The PDK used here is IHP SG13G2 with a modified .lib file: the timing, capacitance and power values were changed, while the .lef, .gds and wire RC files are unchanged. All results below are for the modified .lib, and differ from what the original PDK gives.

===== src/rtl/alu_muldiv.sv =====
// Execute-stage ALU: single-cycle MIPS logic/arithmetic ops with a registered result,
// plus sequential signed/unsigned multiply and divide into HI/LO with mfhi/mflo readback.
module alu_muldiv #(
   parameter int WIDTH = 32
) (
   input  logic             clk,
   input  logic             reset,
   input  logic [WIDTH-1:0] a,
   input  logic [WIDTH-1:0] b,
   input  logic [5:0]       sel,
   input  logic             start,
   output logic [WIDTH-1:0] dataout,
   output logic             overflow,
   output logic             div_zero,
   output logic             busy,
   output logic             done
);

   localparam int CW = $clog2(WIDTH + 1);

   localparam logic [5:0] F_MFHI  = 6'd16;
   localparam logic [5:0] F_MFLO  = 6'd18;
   localparam logic [5:0] F_MULT  = 6'd24;
   localparam logic [5:0] F_MULTU = 6'd25;
   localparam logic [5:0] F_DIV   = 6'd26;
   localparam logic [5:0] F_DIVU  = 6'd27;
   localparam logic [5:0] F_ADD   = 6'd32;
   localparam logic [5:0] F_SUB   = 6'd34;
   localparam logic [5:0] F_AND   = 6'd36;
   localparam logic [5:0] F_OR    = 6'd37;
   localparam logic [5:0] F_NOR   = 6'd39;
   localparam logic [5:0] F_SLT   = 6'd42;
   localparam logic [5:0] F_SLTU  = 6'd43;

   typedef enum logic [1:0] {
      S_IDLE,
      S_MUL,
      S_DIV
   } state_t;

   state_t             state_q, state_d;
   logic [CW-1:0]      cnt_q, cnt_d;
   logic [2*WIDTH-1:0] acc_q, acc_d;      // product, or {remainder, dividend/quotient}
   logic [WIDTH-1:0]   opb_q, opb_d;      // multiplicand or divisor magnitude
   logic [WIDTH-1:0]   a_q, a_d;
   logic               neg_q, neg_d;
   logic               neg_rem_q, neg_rem_d;
   logic               dz_q, dz_d;
   logic [WIDTH-1:0]   hi_q, hi_d;
   logic [WIDTH-1:0]   lo_q, lo_d;
   logic [WIDTH-1:0]   dataout_q, dataout_d;
   logic               overflow_q, overflow_d;
   logic               div_zero_q, div_zero_d;
   logic               done_q, done_d;

   logic [WIDTH-1:0]   sum, diff, mag_a, mag_b, quo, rem;
   logic [WIDTH:0]     mul_sum, div_shift, div_diff;
   logic [2*WIDTH-1:0] prod;
   logic               mc_signed;

   assign sum       = a + b;
   assign diff      = a - b;
   assign mc_signed = ~sel[0];
   assign mag_a     = (mc_signed && a[WIDTH-1]) ? -a : a;
   assign mag_b     = (mc_signed && b[WIDTH-1]) ? -b : b;

   // One shift-add step: add the multiplicand when the low multiplier bit is set, then shift right.
   assign mul_sum   = {1'b0, acc_q[2*WIDTH-1:WIDTH]} + (acc_q[0] ? {1'b0, opb_q} : '0);
   assign div_shift = acc_q[2*WIDTH-1:WIDTH-1];
   assign div_diff  = div_shift - {1'b0, opb_q};

   assign prod = neg_q ? -acc_q : acc_q;
   assign quo  = neg_q ? -acc_q[WIDTH-1:0] : acc_q[WIDTH-1:0];
   assign rem  = neg_rem_q ? -acc_q[2*WIDTH-1:WIDTH] : acc_q[2*WIDTH-1:WIDTH];

   always_comb begin
      state_d    = state_q;
      cnt_d      = cnt_q;
      acc_d      = acc_q;
      opb_d      = opb_q;
      a_d        = a_q;
      neg_d      = neg_q;
      neg_rem_d  = neg_rem_q;
      dz_d       = dz_q;
      hi_d       = hi_q;
      lo_d       = lo_q;
      dataout_d  = dataout_q;
      overflow_d = overflow_q;
      div_zero_d = div_zero_q;
      done_d     = 1'b0;

      unique case (state_q)
         S_IDLE: begin
            if (start) begin
               done_d     = 1'b1;
               overflow_d = 1'b0;
               case (sel)
                  F_ADD: begin
                     dataout_d  = sum;
                     overflow_d = (a[WIDTH-1] == b[WIDTH-1]) && (sum[WIDTH-1] != a[WIDTH-1]);
                  end
                  F_SUB: begin
                     dataout_d  = diff;
                     overflow_d = (a[WIDTH-1] != b[WIDTH-1]) && (diff[WIDTH-1] != a[WIDTH-1]);
                  end
                  F_AND:  dataout_d = a & b;
                  F_OR:   dataout_d = a | b;
                  F_NOR:  dataout_d = ~(a | b);
                  F_SLT:  dataout_d = {{(WIDTH-1){1'b0}},
                                       diff[WIDTH-1] ^ ((a[WIDTH-1] != b[WIDTH-1]) &&
                                                        (diff[WIDTH-1] != a[WIDTH-1]))};
                  F_SLTU: dataout_d = {{(WIDTH-1){1'b0}}, (a < b)};
                  F_MFHI: dataout_d = hi_q;
                  F_MFLO: dataout_d = lo_q;
                  F_MULT, F_MULTU: begin
                     done_d     = 1'b0;
                     overflow_d = overflow_q;
                     state_d    = S_MUL;
                     cnt_d      = '0;
                     acc_d      = {{WIDTH{1'b0}}, mag_b};
                     opb_d      = mag_a;
                     neg_d      = mc_signed && (a[WIDTH-1] ^ b[WIDTH-1]);
                  end
                  F_DIV, F_DIVU: begin
                     done_d     = 1'b0;
                     overflow_d = overflow_q;
                     state_d    = S_DIV;
                     cnt_d      = '0;
                     acc_d      = {{WIDTH{1'b0}}, mag_a};
                     opb_d      = mag_b;
                     a_d        = a;
                     neg_d      = mc_signed && (a[WIDTH-1] ^ b[WIDTH-1]);
                     neg_rem_d  = mc_signed && a[WIDTH-1];
                     dz_d       = (b == '0);
                  end
                  default: dataout_d = '0;
               endcase
            end
         end

         S_MUL: begin
            if (cnt_q == CW'(WIDTH)) begin
               {hi_d, lo_d} = prod;
               done_d       = 1'b1;
               state_d      = S_IDLE;
            end else begin
               acc_d = {mul_sum, acc_q[WIDTH-1:1]};
               cnt_d = cnt_q + 1'b1;
            end
         end

         S_DIV: begin
            if (cnt_q == CW'(WIDTH)) begin
               // A zero divisor still runs every step; only the written result differs.
               lo_d       = dz_q ? '1 : quo;
               hi_d       = dz_q ? a_q : rem;
               div_zero_d = dz_q;
               done_d     = 1'b1;
               state_d    = S_IDLE;
            end else begin
               if (!div_diff[WIDTH])
                  acc_d = {div_diff[WIDTH-1:0], acc_q[WIDTH-2:0], 1'b1};
               else
                  acc_d = {div_shift[WIDTH-1:0], acc_q[WIDTH-2:0], 1'b0};
               cnt_d = cnt_q + 1'b1;
            end
         end

         default: state_d = S_IDLE;
      endcase
   end

   always_ff @(posedge clk) begin
      // NOTE: the iteration datapath is cleared too, so a reset mid-operation leaves no partial result.
      if (!reset) begin
         state_q    <= S_IDLE;
         cnt_q      <= '0;
         acc_q      <= '0;
         opb_q      <= '0;
         a_q        <= '0;
         neg_q      <= 1'b0;
         neg_rem_q  <= 1'b0;
         dz_q       <= 1'b0;
         hi_q       <= '0;
         lo_q       <= '0;
         dataout_q  <= '0;
         overflow_q <= 1'b0;
         div_zero_q <= 1'b0;
         done_q     <= 1'b0;
      end else begin
         state_q    <= state_d;
         cnt_q      <= cnt_d;
         acc_q      <= acc_d;
         opb_q      <= opb_d;
         a_q        <= a_d;
         neg_q      <= neg_d;
         neg_rem_q  <= neg_rem_d;
         dz_q       <= dz_d;
         hi_q       <= hi_d;
         lo_q       <= lo_d;
         dataout_q  <= dataout_d;
         overflow_q <= overflow_d;
         div_zero_q <= div_zero_d;
         done_q     <= done_d;
      end
   end

   assign dataout  = dataout_q;
   assign overflow = overflow_q;
   assign div_zero = div_zero_q;
   assign done     = done_q;
   assign busy     = (state_q != S_IDLE);

endmodule


===== config.mk =====
export PLATFORM = ihp-sg13g2
export DESIGN_NAME = alu_muldiv
export DESIGN_NICKNAME = d
export VERILOG_FILES = /design/src/rtl/alu_muldiv.sv
export SDC_FILE = /design/constraint.sdc
export NUM_CORES = 1
export LEC_CHECK = 0
export BUFFER_PORTS_ARGS = -buffer_cell sg13g2_buf_2
export CORE_MARGIN = 20
export CORE_UTILIZATION = 30
export CTS_CLUSTER_DIAMETER = 50
export CTS_CLUSTER_SIZE = 7
export DETAILED_ROUTE_END_ITERATION = 8
export LIB_FILES = /design/modified/sg13g2_stdcell_typ_1p20V_25C.lib
export PLACE_DENSITY = 0.54
export SLEW_MARGIN = 20
export SYNTH_ARGS = -nofsm -noshare
export SYNTH_HDL_FRONTEND = slang
export SYNTH_SLANG_ARGS = --single-unit
export TNS_END_PERCENT = 100

===== constraint.sdc =====
create_clock -name clk -period 6.32 [get_ports clk]
set_clock_uncertainty 0.2 [all_clocks]
set_input_delay 0.316 -clock clk [delete_from_list [all_inputs] [get_ports clk]]
set_output_delay 0.316 -clock clk [all_outputs]
set_load 0.05 [all_outputs]

===== ihp-sg13g2_excerpts/config.mk =====
# Some lines of ihp-sg13g2/config.mk
# The design's config.mk overrides what is set with ?=.
export DONT_USE_CELLS += \
sg13g2_lgcp_1 \
sg13g2_sighold \
sg13g2_slgcp_1 \
sg13g2_dfrbp_2
export CORE_MARGIN ?= 17.5
export PLACE_DENSITY ?= 0.65
export MIN_ROUTING_LAYER    ?= Metal2
export MAX_ROUTING_LAYER    ?= Metal5

===== ihp-sg13g2_excerpts/tech.lef =====
# Some lines of ihp-sg13g2/lef/sg13g2_tech.lef
LAYER Metal2
  TYPE ROUTING ;
  DIRECTION VERTICAL ;
  PITCH 0.48 ;
  WIDTH 0.20 ;
END Metal2
LAYER Metal3
  TYPE ROUTING ;
  DIRECTION HORIZONTAL ;
  PITCH 0.42 ;
  WIDTH 0.20 ;
END Metal3
LAYER Metal4
  TYPE ROUTING ;
  DIRECTION VERTICAL ;
  PITCH 0.48 ;
  WIDTH 0.20 ;
END Metal4
LAYER Metal5
  TYPE ROUTING ;
  DIRECTION HORIZONTAL ;
  PITCH 0.42 ;
  WIDTH 0.20 ;
END Metal5
# Some lines of ihp-sg13g2/lef/sg13g2_stdcell.lef
SITE CoreSite
  CLASS CORE ;
  SIZE 0.48 BY 3.78 ;
END CoreSite

===== ihp-sg13g2_excerpts/setRC.tcl =====
# Some lines of ihp-sg13g2/setRC.tcl
# Resistance in kohm and capacitance in pF, per um of wire. Final timing uses extracted values instead.
set_layer_rc -layer Metal2 -resistance 2.53519E-03 -capacitance 1.69121E-04
set_layer_rc -layer Metal3 -resistance 1.54329E-03 -capacitance 1.82832E-04
set_layer_rc -layer Metal4 -resistance 6.31424E-04 -capacitance 1.66454E-04
set_layer_rc -layer Metal5 -resistance 6.84051E-04 -capacitance 8.57431E-05
set_wire_rc -signal -resistance 2.07259E-03 -capacitance 1.73072E-04
set_wire_rc -clock -resistance 2.48603E-03 -capacitance 1.44812E-04

===== ihp-sg13g2_excerpts/modified/cells.lib =====
/* modified .lib: these are not the original PDK's values */
/* Excerpt of the modified library that the flow read. Cells: for some kinds of gate, the type with
   the most total area after synthesis (run 1). It also covers part of the worst setup path after
   layout (run 1). Some of that path's arcs have their delay table, with only the index points near
   the path's slews and loads. Of an arc's conditions, only those that set its delay on the path are
   kept. Further tables are examples, with their first few index points only. Other cells,
   attributes and tables are omitted. */
/* /design/modified/sg13g2_stdcell_typ_1p20V_25C.lib (modified) */
library (sg13g2_stdcell_typ_1p20V_25C) {
  delay_model : table_lookup;
  capacitive_load_unit (1,pf);
  leakage_power_unit : "1pW";
  time_unit : "1ns";
  voltage_unit : "1V";
  input_threshold_pct_fall : 50;
  input_threshold_pct_rise : 50;
  nom_voltage : 1.2;
  output_threshold_pct_fall : 50;
  output_threshold_pct_rise : 50;
  slew_lower_threshold_pct_fall : 20;
  slew_lower_threshold_pct_rise : 20;
  slew_upper_threshold_pct_fall : 80;
  slew_upper_threshold_pct_rise : 80;
  power_lut_template (POWER_7x7ds1) {
    variable_1 : input_transition_time;
    variable_2 : total_output_net_capacitance;
  }
  lu_table_template (TIMING_DELAY_7x7ds1) {
    variable_1 : input_net_transition;
    variable_2 : total_output_net_capacitance;
  }
  power_lut_template (passive_POWER_7x1ds1) {
    variable_1 : input_transition_time;
  }
  cell (sg13g2_a21oi_1) {
    area : 9.072;
    cell_leakage_power : 50.3699;
    pin (Y) {
      direction : "output";
      function : "!((A1*A2)+B1)";
      internal_power () {
        related_pin : "B1";
        rise_power (POWER_7x7ds1) {
          index_1 ("0.0186, 0.0966, 0.174");
          index_2 ("0.001, 0.0234");
          values ( \
            "0.00207249, 0.002486", \
            "0.00201756, 0.00225601", \
            "0.00215988, 0.00218527" \
          );
        }
      }
    }
    pin (A1) {
      direction : "input";
      capacitance : 0.00274267;
    }
    pin (A2) {
      direction : "input";
      capacitance : 0.00277504;
    }
    pin (B1) {
      direction : "input";
      capacitance : 0.00261924;
    }
  }
  cell (sg13g2_a221oi_1) {
    area : 14.5152;
    pin (Y) {
      direction : "output";
      function : "!((A1*A2)+(B1*B2)+C1)";
      timing () {
        related_pin : "B2";
        timing_sense : negative_unate;
        timing_type : combinational;
        when : "(A1 * !A2 * B1 * !C1)";
        cell_fall (TIMING_DELAY_7x7ds1) {
          index_1 ("0.0186, 0.0966, 0.174");
          index_2 ("0.0234, 0.039, 0.0648");
          values ( \
            "0.0838431, 0.121192, 0.182755", \
            "0.10563, 0.14327, 0.204929", \
            "0.124541, 0.163593, 0.225904" \
          );
        }
      }
    }
    pin (A1) {
      direction : "input";
      capacitance : 0.00269956;
    }
    pin (A2) {
      direction : "input";
      capacitance : 0.00273225;
    }
    pin (B1) {
      direction : "input";
      capacitance : 0.00266132;
    }
    pin (B2) {
      direction : "input";
      capacitance : 0.00274874;
    }
    pin (C1) {
      direction : "input";
      capacitance : 0.00259887;
    }
  }
  cell (sg13g2_and2_1) {
    area : 9.072;
    cell_leakage_power : 67.4289;
    pin (X) {
      direction : "output";
      function : "(A*B)";
      timing () {
        related_pin : "A";
        timing_sense : positive_unate;
        timing_type : combinational;
        cell_rise (TIMING_DELAY_7x7ds1) {
          index_1 ("0.0186, 0.0966");
          index_2 ("0.001, 0.0234");
          values ( \
            "0.0503861, 0.102662", \
            "0.0748503, 0.127866" \
          );
        }
      }
    }
    pin (A) {
      direction : "input";
      capacitance : 0.0020849;
    }
    pin (B) {
      direction : "input";
      capacitance : 0.00207962;
    }
  }
  cell (sg13g2_buf_1) {
    area : 7.2576;
    cell_leakage_power : 49.6426;
    pin (X) {
      direction : "output";
      function : "A";
      timing () {
        related_pin : "A";
        timing_sense : positive_unate;
        timing_type : combinational;
        cell_rise (TIMING_DELAY_7x7ds1) {
          index_1 ("0.0186, 0.0966, 0.174");
          index_2 ("0.001, 0.0234");
          values ( \
            "0.0278325, 0.0645764", \
            "0.0464656, 0.0835677", \
            "0.0581213, 0.0956362" \
          );
        }
      }
    }
    pin (A) {
      direction : "input";
      capacitance : 0.002535;
    }
  }
  cell (sg13g2_dfrbpq_1) {
    area : 48.9888;
    cell_leakage_power : 188.891;
    pin (Q) {
      direction : "output";
      function : "IQ";
      timing () {
        related_pin : "CLK";
        timing_sense : non_unate;
        timing_type : rising_edge;
        cell_rise (TIMING_DELAY_7x7ds1) {
          index_1 ("0.0186, 0.0966, 0.174");
          index_2 ("0.039, 0.0648");
          values ( \
            "0.272818, 0.346844", \
            "0.312228, 0.385885", \
            "0.338531, 0.412177" \
          );
        }
      }
    }
    pin (CLK) {
      direction : "input";
      capacitance : 0.00235423;
      internal_power () {
        rise_power (passive_POWER_7x1ds1) {
          index_1 ("0.0186, 0.0966");
          values ( \
            "0.00883744, 0.0085284" \
          );
        }
      }
    }
    pin (D) {
      direction : "input";
      capacitance : 0.00120668;
    }
    pin (RESET_B) {
      direction : "input";
      capacitance : 0.00432366;
    }
    ff (IQ,IQN) {
      clear : "RESET_B'";
      clocked_on : "CLK";
      next_state : "D";
    }
  }
  cell (sg13g2_inv_1) {
    area : 5.4432;
    cell_leakage_power : 23.9412;
    pin (Y) {
      direction : "output";
      function : "!(A)";
      timing () {
        related_pin : "A";
        timing_sense : negative_unate;
        timing_type : combinational;
        cell_fall (TIMING_DELAY_7x7ds1) {
          index_1 ("0.0966, 0.174, 0.3294");
          index_2 ("0.0234, 0.039");
          values ( \
            "0.087209, 0.115057", \
            "0.112402, 0.145167", \
            "0.150102, 0.192369" \
          );
        }
      }
    }
    pin (A) {
      direction : "input";
      capacitance : 0.00349829;
    }
  }
  cell (sg13g2_mux2_1) {
    area : 18.144;
    cell_leakage_power : 162.584;
    pin (X) {
      direction : "output";
      function : "(!S*A0)+(S*A1)";
      timing () {
        related_pin : "A0";
        timing_sense : positive_unate;
        timing_type : combinational;
        cell_rise (TIMING_DELAY_7x7ds1) {
          index_1 ("0.0966, 0.174, 0.3294");
          index_2 ("0.001, 0.0234, 0.039");
          values ( \
            "0.0665036, 0.107708, 0.133542", \
            "0.0805379, 0.122261, 0.148178", \
            "0.100793, 0.143348, 0.169119" \
          );
        }
      }
    }
    pin (A0) {
      direction : "input";
      capacitance : 0.00278055;
    }
    pin (A1) {
      direction : "input";
      capacitance : 0.00288461;
    }
    pin (S) {
      direction : "input";
      capacitance : 0.00505031;
    }
  }
  cell (sg13g2_nand2_1) {
    area : 7.2576;
    cell_leakage_power : 38.1854;
    pin (Y) {
      direction : "output";
      function : "!(A*B)";
    }
    pin (A) {
      direction : "input";
      capacitance : 0.00294365;
    }
    pin (B) {
      direction : "input";
      capacitance : 0.00303768;
    }
  }
  cell (sg13g2_nand3_1) {
    area : 9.072;
    pin (Y) {
      direction : "output";
      function : "!(A*B*C)";
      timing () {
        related_pin : "A";
        timing_sense : negative_unate;
        timing_type : combinational;
        cell_fall (TIMING_DELAY_7x7ds1) {
          index_1 ("0.174, 0.3294");
          index_2 ("0.039, 0.0648");
          values ( \
            "0.191276, 0.276119", \
            "0.228868, 0.316722" \
          );
        }
      }
    }
    pin (A) {
      direction : "input";
      capacitance : 0.00293737;
    }
    pin (B) {
      direction : "input";
      capacitance : 0.00306968;
    }
    pin (C) {
      direction : "input";
      capacitance : 0.00303875;
    }
  }
  cell (sg13g2_nor2_1) {
    area : 7.2576;
    cell_leakage_power : 32.3402;
    pin (Y) {
      direction : "output";
      function : "!(A+B)";
    }
    pin (A) {
      direction : "input";
      capacitance : 0.00340556;
    }
    pin (B) {
      direction : "input";
      capacitance : 0.00326935;
    }
  }
  cell (sg13g2_nor4_1) {
    area : 10.8864;
    pin (Y) {
      direction : "output";
      function : "!(A+B+C+D)";
      timing () {
        related_pin : "C";
        timing_sense : negative_unate;
        timing_type : combinational;
        cell_rise (TIMING_DELAY_7x7ds1) {
          index_1 ("0.174, 0.3294, 0.6408");
          index_2 ("0.001, 0.0234");
          values ( \
            "0.133005, 0.398273", \
            "0.156732, 0.445673", \
            "0.188652, 0.531261" \
          );
        }
      }
    }
    pin (A) {
      direction : "input";
      capacitance : 0.00334516;
    }
    pin (B) {
      direction : "input";
      capacitance : 0.00336336;
    }
    pin (C) {
      direction : "input";
      capacitance : 0.00332901;
    }
    pin (D) {
      direction : "input";
      capacitance : 0.0031725;
    }
  }
  cell (sg13g2_o21ai_1) {
    area : 9.072;
    cell_leakage_power : 49.3896;
    pin (Y) {
      direction : "output";
      function : "!((A1+A2)*B1)";
      timing () {
        related_pin : "A2";
        timing_sense : negative_unate;
        timing_type : combinational;
        cell_rise (TIMING_DELAY_7x7ds1) {
          index_1 ("0.0186, 0.0966");
          index_2 ("0.001, 0.0234, 0.039");
          values ( \
            "0.0491264, 0.181746, 0.271938", \
            "0.0738338, 0.211673, 0.302161" \
          );
        }
      }
      internal_power () {
        related_pin : "B1";
        rise_power (POWER_7x7ds1) {
          index_1 ("0.0186, 0.0966");
          index_2 ("0.001, 0.0234");
          values ( \
            "0.00117378, 0.00152972", \
            "0.00106748, 0.00136613" \
          );
        }
      }
    }
    pin (A1) {
      direction : "input";
      capacitance : 0.00407958;
    }
    pin (A2) {
      direction : "input";
      capacitance : 0.00404213;
    }
    pin (B1) {
      direction : "input";
      capacitance : 0.00388365;
    }
  }
  cell (sg13g2_or2_1) {
    area : 9.072;
    cell_leakage_power : 52.8517;
    pin (X) {
      direction : "output";
      function : "(A+B)";
      timing () {
        related_pin : "A";
        timing_sense : positive_unate;
        timing_type : combinational;
        cell_rise (TIMING_DELAY_7x7ds1) {
          index_1 ("0.174, 0.3294");
          index_2 ("0.001, 0.0234, 0.039");
          values ( \
            "0.0822479, 0.129405, 0.159816", \
            "0.106532, 0.155016, 0.185355" \
          );
        }
      }
    }
    pin (A) {
      direction : "input";
      capacitance : 0.00261688;
    }
    pin (B) {
      direction : "input";
      capacitance : 0.00243495;
    }
  }
  cell (sg13g2_tiehi) {
    area : 7.2576;
    cell_leakage_power : 34.259;
    pin (L_HI) {
      direction : "output";
      function : "1";
    }
  }
  cell (sg13g2_xnor2_1) {
    area : 14.5152;
    cell_leakage_power : 142.18;
    pin (Y) {
      direction : "output";
      function : "!(A^B)";
      timing () {
        related_pin : "A";
        timing_sense : non_unate;
        timing_type : combinational;
        cell_rise (TIMING_DELAY_7x7ds1) {
          index_1 ("0.0186, 0.0966, 0.174");
          index_2 ("0.001, 0.0234");
          values ( \
            "0.0369893, 0.126762", \
            "0.0557177, 0.148636", \
            "0.0673521, 0.16753" \
          );
        }
      }
    }
    pin (A) {
      direction : "input";
      capacitance : 0.0059591;
    }
    pin (B) {
      direction : "input";
      capacitance : 0.00539361;
    }
  }
}

# results with the modified .lib
; ---- Use of the excerpt's cells after synthesis (run 1)
[synth_cell_usage]
columns = cell, count, area_um2
row1 = dfrbpq_1, 238, 11659.3
row2 = o21ai_1, 502, 4554.1
row3 = a21oi_1, 401, 3637.9
row4 = xnor2_1, 243, 3527.2
row5 = buf_1, 460, 3338.5
row6 = nor2_1, 399, 2895.8
row7 = nand2_1, 395, 2866.8
row8 = mux2_1, 84, 1524.1
row9 = a221oi_1, 103, 1495.1
row10 = nand3_1, 110, 997.9
row11 = inv_1, 143, 778.4
row12 = and2_1, 59, 535.2
row13 = or2_1, 33, 299.4
row14 = nor4_1, 25, 272.2
row15 = tiehi, 1, 7.3
row16 = other types (19), 569, 6428.3
row17 = total, 3765, 44817.4

; ---- Cell delays on the worst setup path of the routed design (run 1)
; Extracted parasitics: loads include the wires, and delays are computed at the effective capacitance, not at the whole load.
[layout_launch]
path_kind = reg2reg
launch_clock_arrival_ns = 0.1666
[layout_arcs]
columns = cell, arc, edge_in_out, input_wire_delay_ns, input_transition_ns, fanout, load_pF, cell_delay_ns
row1 = dfrbpq_1, CLK -> Q, rise -> rise, 0.0000, 0.0110, 7, 0.0420, 0.2772
row2 = inv_1, A -> Y, rise -> fall, 0.0007, 0.1806, 6, 0.0251, 0.1175
row3 = a221oi_1, A2 -> Y, fall -> rise, 0.0003, 0.0833, 3, 0.0142, 0.1518
row4 = nor3_1, C -> Y, rise -> fall, 0.0001, 0.1370, 1, 0.0045, 0.0644
row5 = o21ai_1, A2 -> Y, fall -> rise, 0.0000, 0.0455, 3, 0.0187, 0.1636
row6 = o21ai_1, A1 -> Y, rise -> fall, 0.0002, 0.1788, 3, 0.0232, 0.1730
row7 = a21oi_1, A1 -> Y, fall -> rise, 0.0008, 0.1355, 8, 0.0407, 0.1885
row8 = or2_1, A -> X, rise -> rise, 0.0010, 0.2048, 3, 0.0199, 0.1269
row9 = a221oi_1, B2 -> Y, rise -> fall, 0.0004, 0.0633, 6, 0.0291, 0.1096
row10 = o21ai_1, A1 -> Y, fall -> rise, 0.0006, 0.1234, 1, 0.0052, 0.1113
row11 = o21ai_1, B1 -> Y, rise -> fall, 0.0000, 0.0792, 3, 0.0136, 0.0907
row12 = o21ai_1, A2 -> Y, fall -> rise, 0.0001, 0.0845, 7, 0.0296, 0.2428
row13 = nand3_1, A -> Y, rise -> fall, 0.0004, 0.2647, 7, 0.0588, 0.2786
row14 = nor4_1, C -> Y, fall -> rise, 0.0013, 0.3065, 1, 0.0036, 0.1869
row15 = mux2_1, A0 -> X, rise -> rise, 0.0000, 0.1478, 1, 0.0050, 0.0833
row16 = nor3_1, A -> Y, rise -> fall, 0.0000, 0.0241, 1, 0.0031, 0.0334
[layout_capture]
arrival_ns = 2.5721
required_time_ns = 6.1788
path_slack_ns = 3.6067

# results with the modified .lib
==> flow_summary_export.csv, run 1 <==
group,metric,value,unit
clock_network,tritoncts,"built",
clock_network,clkTransAtPathRegs,0.01,ns
outcome,violations,"fanout limit",
die,die_h,427,um
layout,syn2layout_area_growth,13.6,%
timing,finalMaxSlewViolations,0,
die,start_util,30.4,%
critical_path,critPathRequiredTime,6.18,ns
grt,overflow,0,
timing,hold_violations,0,
critical_path,startpoint_type,"flop",
timing,fmax,369,MHz
yosys,synthDominantCellAreaShare,26.0,%
layout,seq_area,11700,um^2
route,drc,0,
yosys,synth_area,44800,um^2
grt,grt_use_total,9.27,%
grt,grt_pass1_vias,26200,
grt,grt_pass1_wl,196,mm
critical_path,path_cells,"inv_1, a221oi_1, nor3_1, o21ai_1, o21ai_1, a21oi_1, or2_1, a221oi_1, o21ai_1, o21ai_1, o21ai_1, nand3_1, nor4_1, mux2_1, nor3_1",
die,core,147000,um^2
layout,final_common_cell,"o21ai_1",
clock_network,htree_levels,4,
critical_path,crit_slowest_cell,"dfrbpq_1",
route,viasPerCell,6.57,
route,vias,27100,
critical_path,worstSetupEndpointType,"flop",
clock_network,cts-buffers-inserted,76,
run,maxCapViolCount,0,
clock_network,clock_sinks,238,
die,ios,109,
route,firstDrtPassIters,5,
power_and_ir_drop,power_leakage,3.58,uW
power_and_ir_drop,ir_drop,7.68,mV
timing,period_needed,2.71,ns
clock_network,clockBufferDepth,3,
route,wirelength,133,mm
grt,grt_antenna_before_repair,0,
yosys,avgSynthCellArea,11.9,um^2
critical_path,crit_fanout,8,
route,wl_per_cell,32.2,um
timing,hold_ws,0.0735,ns
timing,rsz0062_at_grt,"no",
power_and_ir_drop,power,4950,uW
yosys,seq_area_frac_synth,26.0,%
min_path,hp-class,"flop to flop",
clock_network,cts_root_buf,"buf_16",
timing,setup_tns,0,ns
die,die-area,182000,um^2
layout,finish.utilization,34.6,%
power_and_ir_drop,p_per_area,97.1,nW/um^2
yosys,netlist_instances,3765,
placement,portBuffers,108,
layout,antenna_cells,0,
clock_network,clock_latency,0.19,ns
timing,drv_fanout,1,
layout,nets,4162,
layout,nFillCells,9922,
layout,drive_gt1_share,5.55,%
timing,setup_viol,0,
yosys,yosys_warnings,1,
route,initialDrtViolationCount,1635,
critical_path,cp_common_cell,"o21ai_1",
yosys,ys_ff_latch,238,
yosys,yosys_most_used_dff,"dfrbpq_1",
timing,max_slew_margin,69.0,%
grt,grt_max_degree,17,
placement,gp_congestion,0.511,
yosys,synth.distinct_cells,34,
outcome,outcome,"finished with violations",
critical_path,worst_path_largest_cell_delay,0.28,ns
layout,multi_input_area,28800,um^2
placement,dp_worst_setup_slack,3.63,ns
critical_path,arrival,2.57,ns
clock_network,cts_setup_buffers,0,
die,die_x,427,um
die,row_count,101,
yosys,synth_area_leaders,"dfrbpq_1 26%, o21ai_1 10%, a21oi_1 8.1%",
route,postRouteAntennaNets,0,
layout,mostFrequentLayoutCells,"502 x o21ai_1, 401 x a21oi_1, 399 x nor2_1",
timing,worst_slew_pin_slew,0.778,ns
yosys,yosys.area.top_type,"dfrbpq_1",
critical_path,critPathKind,"flop to flop",
timing,layout_setup_ws,3.61,ns
die,taps,0,
placement,dp_hpwl,109,mm
timing,finalCritPeriodShare,42.9,%
-- per-layer routing --
metal,GRT usage (%),wire length [um]
Metal4,0.169,6110
Metal2,22.3,66400
Metal3,15.3,60600
Metal5,0,30
-- power by group --
group | internal [uW] | total, uW | switching, uW
Sequential | 1670 | 1690 | 20.3
Combinational | 228 | 743 | 515
Clock | 1760 | 2520 | 754
-- area by class of cell --
| cell class | count | share of cell area (%) |
|---|---|---|
| clock buffer | 111 | 8.06 |
| multi-input combinational | 2904 | 56.6 |
| inverter | 143 | 1.53 |
| clock inverter | 7 | 0.121 |
| timing repair buffer | 488 | 7.38 |
| sequential | 238 | 22.9 |
| tie | 238 | 3.39 |
-- worst max-delay path, delay by kind of cell (launching register included) --
kind            cells  cell delay (ns)
compound gates      8             1.22
simple gates        5             0.69
flops               1             0.28
buf+inv             1             0.12
mux                 1             0.08
-- sequential cells by signal (all words and copies together) (netlist names) --
register and flops:
neg_q 1, hi_q 32, dz_q 1, opb_q 32, neg_rem_q 1, a_q 32, overflow 1, done 1
cnt_q 6, state_q 2, div_zero 1, acc_q 64, lo_q 32, dataout 32
-- path summary, 6_finish.rpt --
| check | start | to | slack (ns) | depth (start not counted) |
|---|---|---|---|---|
| max | acc_q[33] | acc_q[55] | 3.61 | 15 |
| min reg2reg | hi_q[0] | hi_q[0] | 0.07 | 2 |
| max reg2reg | acc_q[33] | acc_q[55] | 3.61 | 15 |
| min | hi_q[0] | hi_q[0] | 0.07 | 2 |
-- what timing repair did --
action / 4_1_cts / 5_1_grt
gates resized for setup: 0 / 0
hold buffers: 0 / 2
endpoints found under the hold margin: 0 / 2
-- through the flow --
step                      instances  area (um^2)
final                          4129        50900
after global routing           4129        50900
after CTS                      4127        50900
after detailed placement       4009        46700
after global placement         4009        46700
after floorplan                4002        46500
-- cell families after synthesis --
group,Yosys count,share of synthesized area (%)
DFF,238,26.0
and+or+nand+nor,1355,25.4
buffers and inverters,622,9.66
AOI/OAI and AO/OA,1152,25.3
other,1,0.0162
xor gates and xnor gates,312,10.1
muxes,85,3.49
-- Yosys cell counts (6+ instances only) --
| cell type | n |
|---|---|
| a21o_1 | 47 |
| a21oi_1 | 401 |
| a221oi_1 | 103 |
| a22oi_1 | 99 |
| and2_1 | 59 |
| and3_1 | 20 |
| and4_1 | 10 |
| buf_1 | 460 |
| buf_2 | 12 |
| buf_4 | 7 |
| dfrbpq_1 | 238 |
| inv_1 | 143 |
| mux2_1 | 84 |
| nand2_1 | 395 |
| nand2b_1 | 79 |
| nand3_1 | 110 |
| nand3b_1 | 13 |
| nand4_1 | 47 |
| nor2_1 | 399 |
| nor2b_1 | 66 |
| nor3_1 | 67 |
| nor3_2 | 6 |
| nor4_1 | 25 |
| nor4_2 | 8 |
| o21ai_1 | 502 |
| or2_1 | 33 |
| or3_1 | 10 |
| or4_1 | 6 |
| xnor2_1 | 243 |
| xor2_1 | 69 |
(Power assumes the default switching activity.)
==> inputs of run 2 (changes only) <==
--- a/config.mk
+++ b/config.mk
@@ -12,7 +12,7 @@
 export CTS_CLUSTER_SIZE = 7
 export DETAILED_ROUTE_END_ITERATION = 8
 export LIB_FILES = /design/modified/sg13g2_stdcell_typ_1p20V_25C.lib
-export PLACE_DENSITY = 0.54
+export PLACE_DENSITY = 0.56
 export SLEW_MARGIN = 20
 export SYNTH_ARGS = -nofsm -noshare
 export SYNTH_HDL_FRONTEND = slang
==> constraint.sdc (replaced) <==
create_clock -name clk -period 2.44 [get_ports clk]
set_clock_uncertainty 0.2 [all_clocks]
set_input_delay 0.122 -clock clk [delete_from_list [all_inputs] [get_ports clk]]
set_output_delay 0.122 -clock clk [all_outputs]
set_load 0.05 [all_outputs]
# results with the modified .lib
==> run 2 against run 1 <==
- the run still ends with fanout limit unresolved
- clock power grew to 2.5 times the previous value
- global-route usage is essentially flat
- sequential power grew to 2.6 times the previous value
- register-to-register slack lost 3.4 ns
- sequential cell count is the same
- combinational power grew to 2.7 times the previous value
- count of clock-buffer cells in the layout shrank 5
- critical path type is now input port to flop
==> flow_summary_export.csv, run 2 (synthesized netlist as in run 1, its figures left out) <==
group,metric,value,unit
clock_network,clockBufferDepth,3,
clock_network,htree_levels,4,
min_path,hp-class,"input port to flop",
die,die-area,182000,um^2
route,viasPerCell,6.48,
route,drc,0,
power_and_ir_drop,power_leakage,3.52,uW
die,die_x,427,um
grt,overflow,0,
min_path,hold_end,"dataout[6]",
placement,dp_worst_setup_slack,0.0920,ns
critical_path,worstSetupEndpointType,"flop",
timing,rsz0062_at_grt,"yes",
clock_network,cts_root_buf,"buf_16",
route,firstDrtPassIters,5,
timing,setup_viol,0,
layout,drive_gt1_share,5.93,%
critical_path,worst_path_dominant_cell_family,"simple AND/OR/NAND/NOR gates",
layout,largest_reg_flops,64,
clock_network,clkTransAtPathRegs,0.01,ns
layout,seq_area,11700,um^2
critical_path,reg2reg_slack,0.18,ns
min_path,hp-start,"b[6]",
clock_network,clock_latency,0.19,ns
route,wl_per_cell,31.3,um
route,initialDrtViolationCount,1857,
die,taps,0,
die,die_h,427,um
outcome,violations,"fanout limit",
run,maxCapViolCount,0,
outcome,outcome,"finished with violations",
critical_path,crit_slowest_cell,"dlygate4sd3_1",
critical_path,reg2reg_from,"acc_q[33]",
layout,final_common_cell,"o21ai_1",
critical_path,cp_common_cell,"dlygate4sd3_1",
die,ios,109,
grt,grt_antenna_before_repair,0,
timing,max_slew_margin,84.9,%
critical_path,critPathKind,"input port to flop",
critical_path,arrival,2.22,ns
critical_path,crit_start,"b[0]",
die,core,147000,um^2
placement,portBuffers,108,
timing,finalCritPeriodShare,97.3,%
critical_path,critPathRequiredTime,2.29,ns
timing,drv_fanout,1,
grt,grt_pass1_wl,198,mm
layout,mostFrequentLayoutCells,"502 x o21ai_1, 469 x buf_1, 401 x a21oi_1",
layout,nFillCells,9960,
grt,grt_max_degree,17,
route,wirelength,134,mm
critical_path,startpoint_type,"input port",
placement,dp_hpwl,109,mm
layout,largest-register,"acc_q",
timing,fmax,421,MHz
critical_path,worst_path_largest_cell_delay,0.23,ns
layout,antenna_cells,0,
min_path,min_path_cells,5,
timing,period_needed,2.37,ns
clock_network,clock_sinks,238,
critical_path,crit_buf_inv,4,
route,vias,27700,
layout,final_area,52500,um^2
timing,hold_violations,0,
critical_path,path_cells,"dlygate4sd3_1, buf_2, or4_1, nor3_2, and2_1, and4_1, nand3_1, nor4_2, nand4_1, nor3_1, nand2_1, nor3_2, dlygate4sd3_1, nand3b_1, dlygate4sd3_1, a21oi_1",
timing,worst_slew_pin_slew,0.378,ns
timing,layout_setup_ws,0.0663,ns
grt,grt_pass1_vias,27100,
timing,finalMaxSlewViolations,0,
placement,placed_area,47400,um^2
clock_network,tritoncts,"built",
clock_network,cts-buffers-inserted,78,
critical_path,crit_fanout,4,
placement,gp_congestion,0.507,
power_and_ir_drop,ir_drop,7.37,mV
power_and_ir_drop,p_per_area,244,nW/um^2
route,postRouteAntennaNets,0,
critical_path,reg2reg_depth,21,
die,row_count,101,
layout,multi_input_area,28900,um^2
critical_path,reg2reg_to,"acc_q[36]",
layout,syn2layout_area_growth,17.1,%
die,start_util,30.4,%
grt,grt_use_total,9.30,%
layout,nets,4313,
[run 2: cell types whose count changed in the layout (fill, tap and decap cells not counted), moves of 2 or more]
cell,change
buf_1,+78
dlygate4sd3_1,+52
buf_2,+20
buf_8,-6
inv_4,+4
inv_2,+3
nor4_1,-2
nor4_2,+2
[run 2: how the worst max path moves through the flow]
stage,slack [ns],cells past startpoint,to
2_1_floorplan,0.43,22,acc_q[32]
3_3_place_gp,0.15,18,acc_q[33]
3_5_place_dp,0.09,18,acc_q[33]
4_1_cts,0.05,19,dataout[0]
5_1_grt,-0.02,20,acc_q[32]
6_report,0.07,16,dz_q
[run 2: what timing repair did]
item / CTS / global route
hold buffers: 53 / 1
resized for setup: 0 / 4
setup buffers: 0 / 12
endpoints found under the setup margin: 0 / 56
endpoints found under the hold margin: 60 / 1
[run 2: per-layer routing]
| layer | wire length, um | track usage (%) |
|---|---|---|
| Metal2 | 65400 | 22.0 |
| Metal5 | 190 | 0 |
| Metal3 | 61500 | 15.5 |
| Metal4 | 7020 | 0.273 |
[run 2: stage by stage]
step	power [uW]	TNS [ns]	instances	hold slack, ns	utilization [%]
floorplan	5790	0	4002	0.0339	-
global placement	6300	0	4094	0.0627	32.1
detailed placement	6310	0	4094	0.0663	32.1
CTS	12800	0	4267	0.000114	35.5
global route	13300	-0.0366	4280	0.00724	35.6
finish	12800	0	4280	0.0601	35.6
[run 2: final cells by class]
cell class	instances	share of cell area, %
clock buffer	106	7.56
clock inverter	14	0.242
inverter	143	1.48
multi-input combinational	2904	55.0
sequential	238	22.2
tie	238	3.29
timing repair buffer	637	10.2
[run 2: worst register-to-register path: stages (launching register included)]
cell and delay, ns:
dfrbpq_1 0.24, inv_1 0.10, a221oi_1 0.16, nor3_1 0.07, o21ai_1 0.08, buf_2 0.06
o21ai_1 0.05, buf_2 0.06, buf_1 0.04, a21oi_1 0.07, or2_1 0.10, a221oi_1 0.06
buf_1 0.07, o21ai_1 0.09, nand3_1 0.08, o21ai_1 0.11, buf_1 0.10, buf_1 0.14
nand4_1 0.11, xnor2_1 0.08, a22oi_1 0.05, a21oi_1 0.04
[run 2: power breakdown]
part	switching [uW]	internal, uW
sequential	48.3	4320
clock	2000	4420
combinational	1360	668
total	3410	9400
==> inputs of run 3 (changes only) <==
--- a/config.mk
+++ b/config.mk
@@ -7,12 +7,12 @@
 export LEC_CHECK = 0
 export BUFFER_PORTS_ARGS = -buffer_cell sg13g2_buf_2
 export CORE_MARGIN = 20
-export CORE_UTILIZATION = 30
+export CORE_UTILIZATION = 35
 export CTS_CLUSTER_DIAMETER = 50
 export CTS_CLUSTER_SIZE = 7
 export DETAILED_ROUTE_END_ITERATION = 8
 export LIB_FILES = /design/modified/sg13g2_stdcell_typ_1p20V_25C.lib
-export PLACE_DENSITY = 0.56
+export PLACE_DENSITY = 0.62
 export SLEW_MARGIN = 20
 export SYNTH_ARGS = -nofsm -noshare
 export SYNTH_HDL_FRONTEND = slang
# results with the modified .lib
==> run 3 against run 2 <==
- the flow now finishes without violations
- worst setup slack worse by 0.0095 ns
- worst hold slack better by 0.00095 ns
- combinational power hardly changed
- largest power group unchanged
==> flow_summary_export.csv, run 3 (synthesized netlist as in run 1, its figures left out) <==
group,metric,value,unit
placement,portBuffers,108,
critical_path,arrival,2.18,ns
grt,grt_use_total,10.3,%
route,drc,0,
die,start_util,35.7,%
clock_network,clock_sinks,238,
route,postRouteAntennaNets,0,
critical_path,crit_start,"a[0]",
die,die-area,158000,um^2
timing,finalMaxSlewViolations,0,
timing,worst_slew_pin_slew,0.582,ns
critical_path,critPathKind,"input port to flop",
layout,final_area,51500,um^2
power_and_ir_drop,ir_drop,7.16,mV
layout,largest_reg_flops,64,
critical_path,reg2reg_depth,17,
power_and_ir_drop,p_per_area,229,nW/um^2
clock_network,htree_levels,3,
layout,nets,4271,
route,firstDrtPassIters,5,
timing,hold_violations,0,
layout,largest-register,"acc_q",
placement,dp_hpwl,106,mm
timing,fmax,420,MHz
layout,final_common_cell,"o21ai_1",
timing,finalCritPeriodShare,97.7,%
run,maxCapViolCount,0,
power_and_ir_drop,power_leakage,2.77,uW
grt,overflow,0,
critical_path,worstSetupEndpointType,"flop",
placement,placed_area,47200,um^2
min_path,hp-class,"input port to flop",
die,core,126000,um^2
outcome,outcome,"finished, final reports clean",
grt,grt_antenna_before_repair,0,
die,die_h,398,um
die,taps,0,
power_and_ir_drop,power,11800,uW
critical_path,crit_fanout,8,
clock_network,cts_root_buf,"buf_16",
layout,drive_gt1_share,5.67,%
route,wl_per_cell,30.6,um
clock_network,clkTransAtPathRegs,0.01,ns
die,row_count,93,
placement,gp_congestion,0.525,
timing,hold_ws,0.0610,ns
timing,setup_viol,0,
critical_path,reg2reg_slack,0.15,ns
layout,mostFrequentLayoutCells,"502 x o21ai_1, 443 x buf_1, 401 x a21oi_1",
timing,rsz0062_at_grt,"yes",
timing,period_needed,2.38,ns
grt,grt_pass1_wl,192,mm
grt,grt_max_degree,9,
route,vias,27600,
die,die_x,398,um
route,wirelength,130,mm
critical_path,reg2reg_to,"hi_q[23]",
die,ios,109,
route,initialDrtViolationCount,1847,
grt,grt_pass1_vias,26700,
timing,max_slew_margin,76.8,%
critical_path,critPathRequiredTime,2.24,ns
clock_network,cts-buffers-inserted,62,
timing,drv_fanout,0,
layout,antenna_cells,0,
critical_path,cp-endpoint,"opb_q[31]",
route,viasPerCell,6.51,
clock_network,clockBufferDepth,3,
critical_path,startpoint_type,"input port",
clock_network,tritoncts,"built",
critical_path,reg2reg_from,"acc_q[3]",
layout,syn2layout_area_growth,15.0,%
clock_network,clock_latency,0.16,ns
## run 3: cell count changes in the layout (fill, tap and decap cells not counted), sizes merged
| cell | previous run | this run |
|---|---|---|
| dlygate4sd3 | 54 | 49 |
| buf | 689 | 650 |
## run 3: repair_timing
item | 4_1_cts | 5_1_grt
setup buffers | 0 | 11
setup endpoints to repair | 0 | 47
gates resized for setup | 0 | 3
hold buffers | 49 | 0
endpoints found under the hold margin | 63 | 0
## run 3: where the power goes
part	total [uW]	internal, uW	switching, uW
Combinational	2000	656	1350
Sequential	4370	4320	49.1
Clock	5430	3670	1760
Total	11800	8640	3150
## run 3: worst min path at each step
stage | startpoint | end | slack (ns) | depth (start not counted)
6_report | b[25] | dataout[25] | 0.06 | 7
5_1_grt | b[11] | dataout[12] | 0.04 | 6
3_3_place_gp | hi_q[0] | hi_q[0] | 0.06 | 2
4_1_cts | b[25] | dataout[25] | 0.006 | 7
3_5_place_dp | a[21] | a_q[21] | 0.06 | 3
2_1_floorplan | sel[3] | dataout[0] | 0.03 | 3
## run 3: per-stage QoR
step / setup WS [ns] / instances / utilization (%) / TNS, ns
after global placement: 0.113 / 4074 / 37.6 / 0
after detailed placement: 0.119 / 4074 / 37.6 / 0
final: 0.0569 / 4236 / 41.0 / 0
after floorplan: 0.428 / 4002 / - / 0
after CTS: 0.0974 / 4225 / 40.9 / 0
after global routing: -0.0105 / 4236 / 41.0 / -0.0186
## run 3: metal layers
metal   part of all wire, %  wire length, um  GRT usage (%)  vias to the layer above
Metal2                   48            62300           24.2                    12900
Metal4                  6.1             7850          0.575                       28
Metal3                   46            58900           17.0                      982
Metal5                 0.32              416         0.0811                        -
Metal1                    -                -              -                    13700
## run 3: critical path: stages
cell           delay (ns)
dlygate4sd3_1        0.21
buf_2                0.07
nor4_2               0.17
and4_1               0.21
nand4_1              0.14
nand3b_1             0.11
nor4_2               0.19
nand4_1              0.18
or3_1                0.14
nor4_1               0.18
o21ai_1              0.11
nor2_1               0.07
nor3_1               0.10
nor3_1               0.16
## run 3: final cells by class
class                           count  area [um^2]
Multi-Input combinational cell   2904        28900
Fill cell                        8152        74200
Inverter                          143          778
Clock inverter                     14          116
Clock buffer                       88         3290
Timing Repair Buffer              611         5110
Tie cell                          238         1730
Sequential cell                   238        11700
